### config.mk
export PLATFORM = ihp-sg13g2
export DESIGN_NAME = seg7_bcd_scheduler
export DESIGN_NICKNAME = d
export VERILOG_FILES = /design/src/rtl/seg7_pkg.sv /design/src/rtl/seg7_digit_decoder.sv /design/src/rtl/seg7_bcd_scheduler.sv
export SDC_FILE = /design/constraint.sdc
export NUM_CORES = 1
export LEC_CHECK = 0
export ABC_AREA = 0
export BUFFER_PORTS_ARGS = -buffer_cell sg13g2_buf_2
export CAP_MARGIN = 40
export CORE_UTILIZATION = 39
export CTS_BUF_LIST = sg13g2_buf_4 sg13g2_buf_8
export CTS_CLUSTER_SIZE = 7
export DETAILED_ROUTE_END_ITERATION = 8
export GPL_TIMING_DRIVEN = 1
export HOLD_SLACK_MARGIN = 0.02
export PLACE_DENSITY = 0.59
export SYNTH_ARGS = -nofsm -noshare
export SYNTH_HDL_FRONTEND = slang
export SYNTH_HIERARCHICAL = 1
export SYNTH_SLANG_ARGS = --single-unit
export TNS_END_PERCENT = 5
### constraint.sdc
create_clock -name i_clk -period 2.7 [get_ports i_clk]
set_input_delay 0.54 -clock i_clk [delete_from_list [all_inputs] [get_ports i_clk]]
set_output_delay 0.54 -clock i_clk [all_outputs]
set_load 0.005 [all_outputs]
### src/rtl/seg7_pkg.sv
// Shared constants and the double-dabble nibble adjust for the 7-segment scheduler.
package seg7_pkg;

    localparam int NUM_DIGITS = 8;
    localparam int BCD_DIGITS = 10;

    localparam logic [1:0] ST_IDLE   = 2'd0;
    localparam logic [1:0] ST_SHIFT  = 2'd1;
    localparam logic [1:0] ST_UPDATE = 2'd2;

    localparam logic [6:0] SEG_BLANK = 7'b1111111;
    localparam logic [6:0] SEG_DASH  = 7'b0111111;

    // Nibbles never exceed 9 before the adjust, so the 4-bit add cannot carry out.
    function automatic logic [4*BCD_DIGITS-1:0] dabble_adjust(input logic [4*BCD_DIGITS-1:0] bcd);
        logic [4*BCD_DIGITS-1:0] res;
        res = bcd;
        for (int i = 0; i < BCD_DIGITS; i++) begin
            if (bcd[4*i +: 4] >= 4'd5) begin
                res[4*i +: 4] = bcd[4*i +: 4] + 4'd3;
            end
        end
        return res;
    endfunction

endpackage

### src/rtl/seg7_digit_decoder.sv
// BCD digit to active-low {g,f,e,d,c,b,a} segment code; non-decimal inputs blank.
module seg7_digit_decoder
    import seg7_pkg::*;
(
    input  logic [3:0] digit_i,
    output logic [6:0] seg_o
);

    always_comb begin
        case (digit_i)
            4'd0:    seg_o = 7'b1000000;
            4'd1:    seg_o = 7'b1111001;
            4'd2:    seg_o = 7'b0100100;
            4'd3:    seg_o = 7'b0110000;
            4'd4:    seg_o = 7'b0011001;
            4'd5:    seg_o = 7'b0010010;
            4'd6:    seg_o = 7'b0000010;
            4'd7:    seg_o = 7'b1111000;
            4'd8:    seg_o = 7'b0000000;
            4'd9:    seg_o = 7'b0010000;
            default: seg_o = SEG_BLANK;
        endcase
    end

endmodule

### src/rtl/seg7_bcd_scheduler.sv
// Iterative binary-to-BCD converter driving eight registered 7-segment digits.
//   state     | meaning
//   ST_IDLE   | waiting for an external or auto-refresh request; o_ready=1
//   ST_SHIFT  | 32 double-dabble steps, one input bit per clock
//   ST_UPDATE | decode BCD into o_hex*/o_ovf and pulse o_done
module seg7_bcd_scheduler
    import seg7_pkg::*;
#(
    parameter int   REFRESH_CYCLES = 0,
    parameter logic LZ_BLANK       = 1'b1
) (
    input  logic        i_clk,
    input  logic        i_rst,
    input  logic [31:0] i_value,
    input  logic        i_valid,
    output logic        o_ready,
    output logic        o_busy,
    output logic        o_done,
    output logic        o_ovf,
    output logic [6:0]  o_hex0,
    output logic [6:0]  o_hex1,
    output logic [6:0]  o_hex2,
    output logic [6:0]  o_hex3,
    output logic [6:0]  o_hex4,
    output logic [6:0]  o_hex5,
    output logic [6:0]  o_hex6,
    output logic [6:0]  o_hex7
);

    logic [1:0]                 state_q;
    logic [31:0]                bin_q;
    logic [4*BCD_DIGITS-1:0]    bcd_q;
    logic [4*BCD_DIGITS-1:0]    bcd_adj;
    logic [4:0]                 iter_q;
    logic                       done_q;
    logic                       ovf_q;
    logic                       ovf_d;
    logic [6:0]                 hex_q   [NUM_DIGITS];
    logic [6:0]                 hex_d   [NUM_DIGITS];
    logic [6:0]                 seg_dec [NUM_DIGITS];
    logic                       auto_req;
    logic                       accept;

    assign accept  = (state_q == ST_IDLE) && (i_valid || auto_req);
    assign bcd_adj = dabble_adjust(bcd_q);

    generate
        if (REFRESH_CYCLES > 0) begin : g_refresh
            localparam int            CW = $clog2(REFRESH_CYCLES + 1);
            localparam logic [CW-1:0] TC = CW'(REFRESH_CYCLES - 1);
            logic [CW-1:0] cnt_q;
            logic          req_q;

            // Request is registered one clock after the count hits TC.
            always_ff @(posedge i_clk) begin
                if (i_rst) begin
                    cnt_q <= '0;
                    req_q <= 1'b0;
                end else if (state_q != ST_IDLE || accept) begin
                    cnt_q <= '0;
                    req_q <= 1'b0;
                end else if (cnt_q == TC) begin
                    req_q <= 1'b1;
                end else begin
                    cnt_q <= cnt_q + CW'(1);
                end
            end

            assign auto_req = req_q;
        end else begin : g_no_refresh
            assign auto_req = 1'b0;
        end
    endgenerate

    for (genvar g = 0; g < NUM_DIGITS; g++) begin : g_dec
        seg7_digit_decoder u_dec (
            .digit_i (bcd_q[4*g +: 4]),
            .seg_o   (seg_dec[g])
        );
    end

    // lead_zero tracks "this digit and every digit above it are zero".
    always_comb begin
        logic lead_zero;
        ovf_d     = |bcd_q[4*BCD_DIGITS-1:4*NUM_DIGITS];
        lead_zero = 1'b1;
        for (int i = NUM_DIGITS - 1; i >= 0; i--) begin
            lead_zero = lead_zero && (bcd_q[4*i +: 4] == 4'd0);
            if (ovf_d) begin
                hex_d[i] = SEG_DASH;
            end else if (LZ_BLANK && (i != 0) && lead_zero) begin
                hex_d[i] = SEG_BLANK;
            end else begin
                hex_d[i] = seg_dec[i];
            end
        end
    end

    always_ff @(posedge i_clk) begin
        if (i_rst) begin
            state_q <= ST_IDLE;
            bin_q   <= '0;
            bcd_q   <= '0;
            iter_q  <= '0;
            done_q  <= 1'b0;
            ovf_q   <= 1'b0;
            for (int i = 0; i < NUM_DIGITS; i++) begin
                hex_q[i] <= SEG_BLANK;
            end
        end else begin
            done_q <= 1'b0;
            case (state_q)
                ST_IDLE: begin
                    if (accept) begin
                        bin_q   <= i_value;
                        bcd_q   <= '0;
                        iter_q  <= '0;
                        state_q <= ST_SHIFT;
                    end
                end
                ST_SHIFT: begin
                    {bcd_q, bin_q} <= {bcd_adj[4*BCD_DIGITS-2:0], bin_q, 1'b0};
                    iter_q         <= iter_q + 5'd1;
                    if (iter_q == 5'd31) begin
                        state_q <= ST_UPDATE;
                    end
                end
                ST_UPDATE: begin
                    hex_q   <= hex_d;
                    ovf_q   <= ovf_d;
                    done_q  <= 1'b1;
                    state_q <= ST_IDLE;
                end
                default: state_q <= ST_IDLE;
            endcase
        end
    end

    assign o_ready = (state_q == ST_IDLE);
    assign o_busy  = (state_q != ST_IDLE);
    assign o_done  = done_q;
    assign o_ovf   = ovf_q;
    assign o_hex0  = hex_q[0];
    assign o_hex1  = hex_q[1];
    assign o_hex2  = hex_q[2];
    assign o_hex3  = hex_q[3];
    assign o_hex4  = hex_q[4];
    assign o_hex5  = hex_q[5];
    assign o_hex6  = hex_q[6];
    assign o_hex7  = hex_q[7];

endmodule

==> results.tsv, run 1 <==
metric	value	unit
Initial Util	0.399	
Final Cycle Share	0.574	
Tmin final	1550	ps
Longest Clk Path Bufs	3	
critical path's most frequent cell	buf_1	
Hold-fix buffers, CTS	0	
violations in the final reports	max-fanout violations	
Cell Area, Placed	16000	um2
Setup Skew	9.66	ps
row count	50	
setup TNS	0	ps
Max-slew headroom	0.797	
Crit path required time	2870	ps
largest area contributor in the netlist	dfrbpq_1	
initial antenna violation count	0	
register area	6710	um2
Mapped Area	14500	um2
first-pass GRT wire length	42100	um
# IOs	95	
Post-CTS Repair Setup Buffers	0	
Syn Inst Count	966	
Yosys Warn Count	11	
crit-path max cell delay	230	ps
post-layout util	0.475	
pre-CTS WS	795	ps
Max Fanout on Critical Path	8	
Clock Sinks	137	
Die H	228	um
IO buf count	94	
CTS tree	built	
filler cell count	2241	
final hold vios	0	
Setup crit start kind	input port	
largest net degree at the start of global routing	17	
Clock transition at path regs	30	ps
total iterations of the first detailed-routing run	4	
top cell type's share of synthesized area	0.463	
worst hold path class	register to register	
Resized cells post-CTS	0	
Worst-Margin Slew	509	ps
Final #Nets	1303	
Worst Setup End Kind	register	
Main synth FF type	dfrbpq_1	
number of tapcells	0	
aggregate global routing overflow	0	
DRC	0	
Critical-path top delay cell	buf_1	
max-cap viol count	0	
Final Cell Area	17200	um2
mean post-synth cell area	15.0	um2
share of layout cells above drive strength 1	0.131	
max-fanout violation count	1	
crit path cell chain	buf_2, buf_1, buf_1, buf_1, buf_1, buf_1, nor2_1, a22oi_1	
power density over the cells	285	nW/um2
antenna viol nets, final	0	
final worst setup slack	1150	ps
Chip Width	228	um
R2R Setup Slk	1190	ps
Setup violations, final	0	
vias in the first global route	6848	
Synth area leaders	dfrbpq_1 46%, nor2_1 8.6%, o21ai_1 7.8%	
total track usage	0.0680	
Seq/Total Area, Yosys	0.463	
H-tree levels	5	
core area	36300	um2
worst vdd ir	0.00384	V
gp weighted congestion	0.500	
static leakage	1.26	uW
flops & latches, synth	137	
run status	finished, violations left	
Vias/cell	5.40	
RSZ-0062 raised after global routing	false	
diode count	0	
total number of vias	6891	
worst skew pair latency	310	ps
final wirelength	26400	um
overall die area	51800	um2
Syn-to-layout area delta	19.1	%
hold slack	286	ps
root buffer cell	buf_8	
count leader, synth	nor2_1	
Crit Path Class	input port to register	
Synth top cells by count	172 x nor2_1, 137 x dfrbpq_1, 124 x o21ai_1	
Starting DRT DRC Count	309	
footprint of the multi-input gates	6480	um2
detailed placement HPWL	20000	um
WL/cell	20.7	um
post-synth cell types	37	
Inserted Clock Buffers	49	
Arrival @ worst endpoint	1720	ps
Max Slew Vio Count	0	
fmax	645	MHz
flip-flops by register name, indices dropped and copies added (netlist names), 7 cells and up:
| register | cells |
|---|---|
| bcd_q | 40 |
| o_hex3 | 7 |
| o_hex5 | 7 |
| o_hex4 | 7 |
| o_hex0 | 7 |
| o_hex6 | 7 |
| bin_q | 32 |
| o_hex2 | 7 |
| o_hex1 | 7 |
| o_hex7 | 7 |
per-layer routing:
metal,vias to the layer above,routed length (um),GRT usage
Metal3,92,11400,0.107
Metal5,-,0,0
Metal1,3843,-,-
Metal2,2956,14600,0.171
Metal4,0,440,0
report_power, final:
| group | internal, uW | switching, uW | total [uW] |
|---|---|---|---|
| registers | 2680 | 15.9 | 2700 |
| clock network | 1340 | 666 | 2000 |
| logic | 83.5 | 121 | 205 |
| total | 4100 | 802 | 4910 |
layout by cell type, fill, tap and decap left out, drive strengths merged:
cell | netlist | layout
a21o | 6 | 6
a21oi | 71 | 71
a22oi | 40 | 40
and2 | 11 | 11
and3 | 1 | 1
and4 | 2 | 2
buf | 73 | 238
dfrbpq | 137 | 137
inv | 57 | 66
mux2 | 32 | 32
nand2 | 81 | 81
nand2b | 22 | 22
nand3 | 20 | 20
nand3b | 4 | 4
nand4 | 1 | 1
nor2 | 177 | 177
nor2b | 10 | 10
nor3 | 44 | 44
nor4 | 15 | 15
o21ai | 124 | 124
or2 | 21 | 21
or3 | 1 | 1
or4 | 4 | 4
tiehi | 1 | 137
xnor2 | 1 | 1
xor2 | 9 | 9
stage by stage:
step / power, uW / instances
6_report: 4910 / 1275
4_1_cts: 4940 / 1275
2_1_floorplan: 2860 / 1102
5_1_grt: 5070 / 1275
3_5_place_dp: 2920 / 1217
3_3_place_gp: 2920 / 1217
critical path: cells and delay by family:
family          cells  cell delay (ps)
compound gates      1               80
buf+inv             6             1030
simple gates        1               60
cell type report:
| cell class | instances | share of cell area |
|---|---|---|
| tie cells | 137 | 0.0577 |
| clock inverters | 9 | 0.00284 |
| flip-flops and latches | 137 | 0.389 |
| inverters | 57 | 0.0180 |
| clock buffers | 49 | 0.0670 |
| repair buffers | 189 | 0.0894 |
| multi-input cells | 697 | 0.376 |
worst paths after layout:
kind              startpoint        end  cells after the start
hold reg to reg    bin_q[31]   bcd_q[0]                      2
setup / recovery       i_rst  o_hex5[5]                      8
setup reg to reg  state_q[1]  bin_q[15]                      7
hold / removal     bin_q[31]   bcd_q[0]                      2
cell families after synthesis:
| family | count (synthesis) | synth area share |
|---|---|---|
| mux | 32 | 0.0401 |
| flops | 137 | 0.463 |
| compound gates | 241 | 0.159 |
| xor+xnor | 10 | 0.0100 |
| simple gates | 414 | 0.239 |
| other cells | 1 | 0.000501 |
| buf+inv | 131 | 0.0887 |
Note: power is estimated with default switching activity, not from simulation.
==> run 2: changes to the inputs <==
Settings changed: ABC_AREA 0 to 1, PLACE_DENSITY 0.59 to 0.61.
Clock period 2.7 ns to 1.25 ns, I/O delays scaled along.
==> run 2 against run 1 <==
Net effect: the run still ends with max-fanout violations unresolved; area after synthesis shrank 4.9%; sequential power grew 120%; clock skew shrank 0.63 ps; sequential cell count is the same; worst hold slack lost 140 ps; largest cell class unchanged; highest routed layer unchanged.
==> results.tsv, run 2 <==
metric	value	unit	change
run status	finished, violations left		unchanged
violations in the final reports	max-fanout violations		unchanged
count leader, synth	nand2_1		was nor2_1
Top reg by flops	bcd_q		unchanged
Psw	1940	uW	was 802 uW
Max Fanout on Critical Path	7		was 8
flops & latches, synth	137		unchanged
Arrival @ worst endpoint	1390	ps	was 1720 ps
total number of vias	7031		was 6891
Initial Util	0.396		was 0.399
total power draw	11000	uW	was 4910 uW
worst vdd ir	0.0123	V	was 0.00384 V
row count	49		was 50
sequential share of power	0.542		was 0.550
fmax	834	MHz	
Synth top cells by count	175 x nand2_1, 139 x o21ai_1, 137 x dfrbpq_1		was 172 x nor2_1, 137 x dfrbpq_1, 124 x o21ai_1
Comb power frac	0.060		was 0.042
Max Slew Vio Count	0		unchanged
crit-path max cell delay	190	ps	was 230 ps
footprint of the multi-input gates	6060	um2	was 6480 um2
Starting DRT DRC Count	278		was 309
reg-to-reg startpoint	bcd_q[29]		was state_q[1]
CTS tree	built		unchanged
Longest Clk Path Bufs	3		unchanged
Vias/cell	5.14		was 5.40
Net Sw Frac	0.177		was 0.164
share of layout cells above drive strength 1	0.197		was 0.131
Tmin final	1200	ps	
power density over the cells	623	nW/um2	was 285 nW/um2
gp weighted congestion	0.499		was 0.500
R2R Setup Slk	50	ps	was 1190 ps
max-cap viol count	0		unchanged
diode count	0		unchanged
pre-CTS WS	3.10	ps	was 795 ps
Worst R2R Path Depth	10		was 7
detailed placement HPWL	20100	um	was 20000 um
Hold-fix buffers, CTS	0		unchanged
root buffer cell	buf_8		unchanged
Setup crit start kind	register		was input port
largest net degree at the start of global routing	17		unchanged
clock share of power	0.397		was 0.408
Synth area leaders	dfrbpq_1 49%, nand2_1 9.2%, o21ai_1 9.2%		was dfrbpq_1 46%, nor2_1 8.6%, o21ai_1 7.8%
H-tree levels	5		unchanged
Crit Path Class	register to register		was input port to register
Clock transition at path regs	30	ps	about the same
first-pass GRT wire length	42500	um	was 42100 um
worst hold path class	input port to register		was register to register
worst reg2reg endpoint	o_hex1[2]		was bin_q[15]
max reg flops	40		unchanged
vias in the first global route	7315		was 6848
IO buf count	94		unchanged
number of tapcells	0		unchanged
final worst setup slack	51.2	ps	was 1150 ps
Syn-to-layout area delta	27.7	%	was 19.1%
register area	6710	um2	about the same
antenna viol nets, final	0		unchanged
Clock Sinks	137		unchanged
WHS Path Cells	3		was 2
largest area contributor in the netlist	dfrbpq_1		unchanged
Worst Setup End Kind	register		unchanged
Seq/Total Area, Yosys	0.487		was 0.463
commonest non-fill, non-tap cells in the layout	171 x nand2_1, 139 x o21ai_1, 137 x tiehi		was 172 x nor2_1, 137 x dfrbpq_1, 137 x tiehi
total iterations of the first detailed-routing run	4		unchanged
WL/cell	19.3	um	was 20.7 um
max-fanout violation count	1		unchanged
Setup violations, final	0		unchanged
static leakage	1.14	uW	was 1.26 uW
CP startpoint	bcd_q[29]		was i_rst
worst skew pair latency	310	ps	about the same
Crit path required time	1440	ps	was 2870 ps
Syn Inst Count	997		was 966
Setup Skew	9.03	ps	was 9.66 ps
Mapped Area	13800	um2	was 14500 um2
Chip Width	223	um	was 228 um
crit path capture	o_hex1[2]		was o_hex5[5]
core area	34800	um2	was 36300 um2
initial antenna violation count	0		unchanged
final wirelength	26300	um	was 26400 um
Internal	9020	uW	was 4100 uW
Final Cycle Share	0.959		
RSZ-0062 raised after global routing	true		was false
DRC	0		unchanged
Critical-path top delay cell	dfrbpq_2		was buf_1
top cell type's share of synthesized area	0.487		was 0.463
Inserted Clock Buffers	49		unchanged
Yosys Warn Count	11		unchanged
Worst-Margin Slew	245	ps	was 509 ps
Final #Nets	1396		was 1303
aggregate global routing overflow	0		unchanged
# IOs	95		unchanged
overall die area	49700	um2	was 51800 um2
Main synth FF type	dfrbpq_1		unchanged
Max-slew headroom	0.902		was 0.797
total track usage	0.0718		was 0.0680
filler cell count	2152		was 2241
post-synth cell types	27		was 37
Largest regs	bcd_q: 40 flops, bin_q: 32 flops		unchanged
setup TNS	0	ps	unchanged
mean post-synth cell area	13.8	um2	was 15.0 um2
crit path cell chain	nor2_2, nand2_2, nor2_2, nand3_1, nor2b_2, nand3_1, buf_2, nand3_1, nand2_2, nand2_2		was buf_2, buf_1, buf_1, buf_1, buf_1, buf_1, nor2_1, a22oi_1
final hold vios	0		unchanged
commonest non-fill, non-tap cell in the layout	nand2_1		was nor2_1
Die H	223	um	was 228 um
run 2: final cells by class:
class                           instances  share of cell area
Clock buffer                           49              0.0657
Clock inverter                          9             0.00278
Inverter                              119              0.0405
Multi-Input combinational cell        699               0.344
Sequential cell                       137               0.381
Tie cell                              137              0.0565
Timing Repair Buffer                  218               0.109
run 2: worst min path at each step:
stage / from / end / slack (ps)
after floorplan: iter_q[4] / iter_q[4] / 260
after global placement: iter_q[4] / iter_q[4] / 270
after detailed placement: iter_q[4] / iter_q[4] / 290
after CTS: i_value[0] / bin_q[0] / 130
after global routing: i_value[0] / bin_q[0] / 120
final: i_value[0] / bin_q[0] / 150
run 2: worst max-delay path: cells and delay by family, from the launching register on:
kind / cells / cell delay [ps]
AND/OR/NAND/NOR: 9 / 770
flip-flops: 1 / 190
buffers and inverters: 1 / 130
run 2: repair_timing:
item                       4_1_cts  5_1_grt
setup buffers                    0        5
resized for setup                0       23
setup endpoints to repair        0       69
run 2: kinds of logic after synthesis:
kind of cell              count (synthesis)  share of synthesized area
other                                     1                   0.000527
AOI/OAI and AO/OA                       249                      0.168
DFF                                     137                      0.487
and+or+nand+nor                         442                      0.261
xor gates and xnor gates                  8                    0.00843
buffers and inverters                   160                     0.0747
run 2: power by group through the flow:
stage          sequential, uW  combinational, uW  clock, uW
6_report                 5940                662       4360
3_3_place_gp             5980                649          0
2_1_floorplan            5970                421          0
3_5_place_dp             5980                650          0
5_1_grt                  5950                759       4670
4_1_cts                  5940                653       4450
run 2: per-layer routing:
metal   vias to the layer above  track usage  routed length (um)
Metal1                     3946            -                   -
Metal3                       54        0.122               12200
Metal2                     3031        0.169               13900
Metal4                        0            0                 203
Metal5                        -            0                   0
run 2: stage by stage:
| step | hold WS, ps | area (um2) | utilization | instances |
|---|---|---|---|---|
| after floorplan | 261 | 14800 | - | 1133 |
| after global placement | 274 | 16300 | 0.468 | 1305 |
| after detailed placement | 288 | 16300 | 0.468 | 1305 |
| after CTS | 127 | 17500 | 0.503 | 1363 |
| after global routing | 124 | 17600 | 0.506 | 1368 |
| final | 146 | 17600 | 0.506 | 1368 |
==> run 3: changes to the inputs <==
Settings changed: GPL_TIMING_DRIVEN 1 to 0.
==> run 3 against run 2 <==
Net effect: the flow still finishes with violations (max-fanout violations); worst hold slack gained 1.2 ps; wire length grew 7.9%; sequential power is essentially flat; sequential share of layout area shrank 0.16 points; die area is the same; non-clock buffer count shrank 7; critical path depth is the same; core utilization grew 0.42 points; global-route usage grew 0.51 points; combinational power grew 15%; maximum frequency shrank 3.8%; sequential cell count is the same; largest power group unchanged.
==> results.tsv, run 3 (synthesis results as in run 2) <==
metric	value	unit	change
Longest Clk Path Bufs	3		unchanged
Final Cycle Share	0.997		was 0.959
worst vdd ir	0.0361	V	was 0.0123 V
share of layout cells above drive strength 1	0.220		was 0.197
Comb power frac	0.069		was 0.060
total track usage	0.0769		was 0.0718
static leakage	1.15	uW	was 1.14 uW
H-tree levels	5		unchanged
commonest non-fill, non-tap cell in the layout	nand2_1		unchanged
diode count	0		unchanged
Crit Path Class	register to register		unchanged
non-filler cells, final	1361		was 1368
Arrival @ worst endpoint	1430	ps	was 1390 ps
violations in the final reports	max-fanout violations		unchanged
Hold-fix buffers, CTS	0		unchanged
Crit path required time	1430	ps	was 1440 ps
Chip Width	223	um	unchanged
WL/cell	20.9	um	was 19.3 um
fmax	803	MHz	was 834 MHz
first-pass GRT wire length	44500	um	was 42500 um
initial antenna violation count	0		unchanged
Tmin final	1250	ps	was 1200 ps
Top reg by flops	bcd_q		unchanged
WL Metal3	12900	um	was 12200 um
DRC	0		unchanged
Net Sw Frac	0.178		was 0.177
antenna viol nets, final	0		unchanged
IO buf count	93		was 94
worst skew pair latency	310	ps	about the same
run status	finished, violations left		unchanged
total iterations of the first detailed-routing run	4		unchanged
total number of vias	7224		was 7031
Highest Signal Layer	Metal4		unchanged
sequential share of power	0.538		was 0.542
setup TNS	0	ps	unchanged
row count	49		unchanged
Psw	1970	uW	was 1940 uW
Metal2 wire length	14800	um	was 13900 um
number of tapcells	0		unchanged
Final #Nets	1389		was 1396
Clock transition at path regs	20	ps	was 30 ps
commonest non-fill, non-tap cells in the layout	169 x nand2_1, 139 x o21ai_1, 137 x tiehi		was 171 x nand2_1, 139 x o21ai_1, 137 x tiehi
Initial Util	0.396		unchanged
Largest regs	bcd_q: 40 flops, bin_q: 32 flops		unchanged
power density over the cells	622	nW/um2	was 623 nW/um2
pre-CTS WS	-785	ps	was 3.10 ps
CP startpoint	bcd_q[18]		was bcd_q[29]
final wirelength	28400	um	was 26300 um
final worst setup slack	4.03	ps	was 51.2 ps
clock share of power	0.393		was 0.397
Worst Setup End Kind	register		unchanged
Worst-Margin Slew	319	ps	was 245 ps
Max Fanout on Critical Path	8		was 7
Starting DRT DRC Count	341		was 278
Clock Sinks	137		unchanged
Vias/cell	5.31		was 5.14
Internal	9080	uW	was 9020 uW
aggregate global routing overflow	0		unchanged
total power draw	11000	uW	about the same
gp weighted congestion	0.503		was 0.499
Max-slew headroom	0.873		was 0.902
Setup violations, final	0		unchanged
routed wl Metal4	739	um	was 203 um
Inserted Clock Buffers	49		unchanged
worst hold path class	input port to register		unchanged
Setup Skew	10.3	ps	was 9.03 ps
max-cap viol count	0		unchanged
max-fanout violation count	1		unchanged
Max Slew Vio Count	0		unchanged
CTS tree	built		unchanged
core area	34800	um2	unchanged
hold_sp	i_value[0]		unchanged
# IOs	95		unchanged
filler cell count	2096		was 2152
max reg flops	40		unchanged
RSZ-0062 raised after global routing	true		unchanged
detailed placement HPWL	21300	um	was 20100 um
placed instance count	1267		was 1305
final hold vios	0		unchanged
Setup crit start kind	register		unchanged
overall die area	49700	um2	unchanged
reg-to-reg startpoint	bcd_q[18]		was bcd_q[29]
largest net degree at the start of global routing	17		unchanged
Die H	223	um	unchanged
Syn-to-layout area delta	28.8	%	was 27.7%
vias in the first global route	7362		was 7315
root buffer cell	buf_8		unchanged
## run 3: cell types whose count changed in the layout (fill, tap and decap cells not counted), sizes merged
cell,change
buf,-7
## run 3: power by group through the flow
stage	Sequential [uW]	Combinational [uW]	Clock (uW)
after floorplan	5970	421	0
after global placement	5980	603	0
after detailed placement	5990	653	0
after CTS	5950	718	4400
after global routing	5950	868	4630
final	5940	764	4340
## run 3: timing repair
action                                  in CTS  in global routing
pin swaps                                   12                  7
gates cloned                                 0                  0
endpoints found under the setup margin     122                106
setup buffers                               32                  3
gates resized for setup                     73                 31
## run 3: layout make-up
class / instances / area, um2 / share of cell area
Timing Repair Buffer: 171 / 1630 / 0.0919
Clock inverter: 9 / 49.0 / 0.00276
Buffer: 40 / 356 / 0.0200
Sequential cell: 137 / 6740 / 0.380
Inverter: 119 / 733 / 0.0413
Multi-Input combinational cell: 699 / 6090 / 0.343
Clock buffer: 49 / 1160 / 0.0651
Tie cell: 137 / 994 / 0.0560
## run 3: metal layers
| metal | vias up | global-route usage |
|---|---|---|
| Metal5 | - | 0 |
| Metal2 | 3169 | 0.187 |
| Metal4 | 0 | 0.000708 |
| Metal3 | 124 | 0.125 |
| Metal1 | 3931 | - |
## run 3: worst max-delay path, cell delays in order, from the launching register on
cell      delay [ps]
dfrbpq_2         230
inv_1             90
nand2_1          100
nor2_1            90
nand3_1          150
nor2b_2          100
nand3_1          110
buf_4            120
nand3_1           40
nand2_1           60
nand2_1           40
## run 3: path summary, 6_finish.rpt
| path | endpoint | slack (ps) | depth (start not counted) |
|---|---|---|---|
| worst max-delay path | o_hex1[4] | 4 | 10 |
| worst min register to register | state_q[1] | 280 | 2 |
| worst min-delay path | bin_q[0] | 150 | 3 |
| worst max register to register | o_hex1[4] | 4 | 10 |
## run 3: stage by stage
stage          hold WS [ps]  area [um2]   util
2_1_floorplan           261       14800      -
3_3_place_gp            272       15600  0.449
3_5_place_dp            278       15900  0.458
4_1_cts                 120       17600  0.506
5_1_grt                 120       17700  0.511
6_report                147       17700  0.511
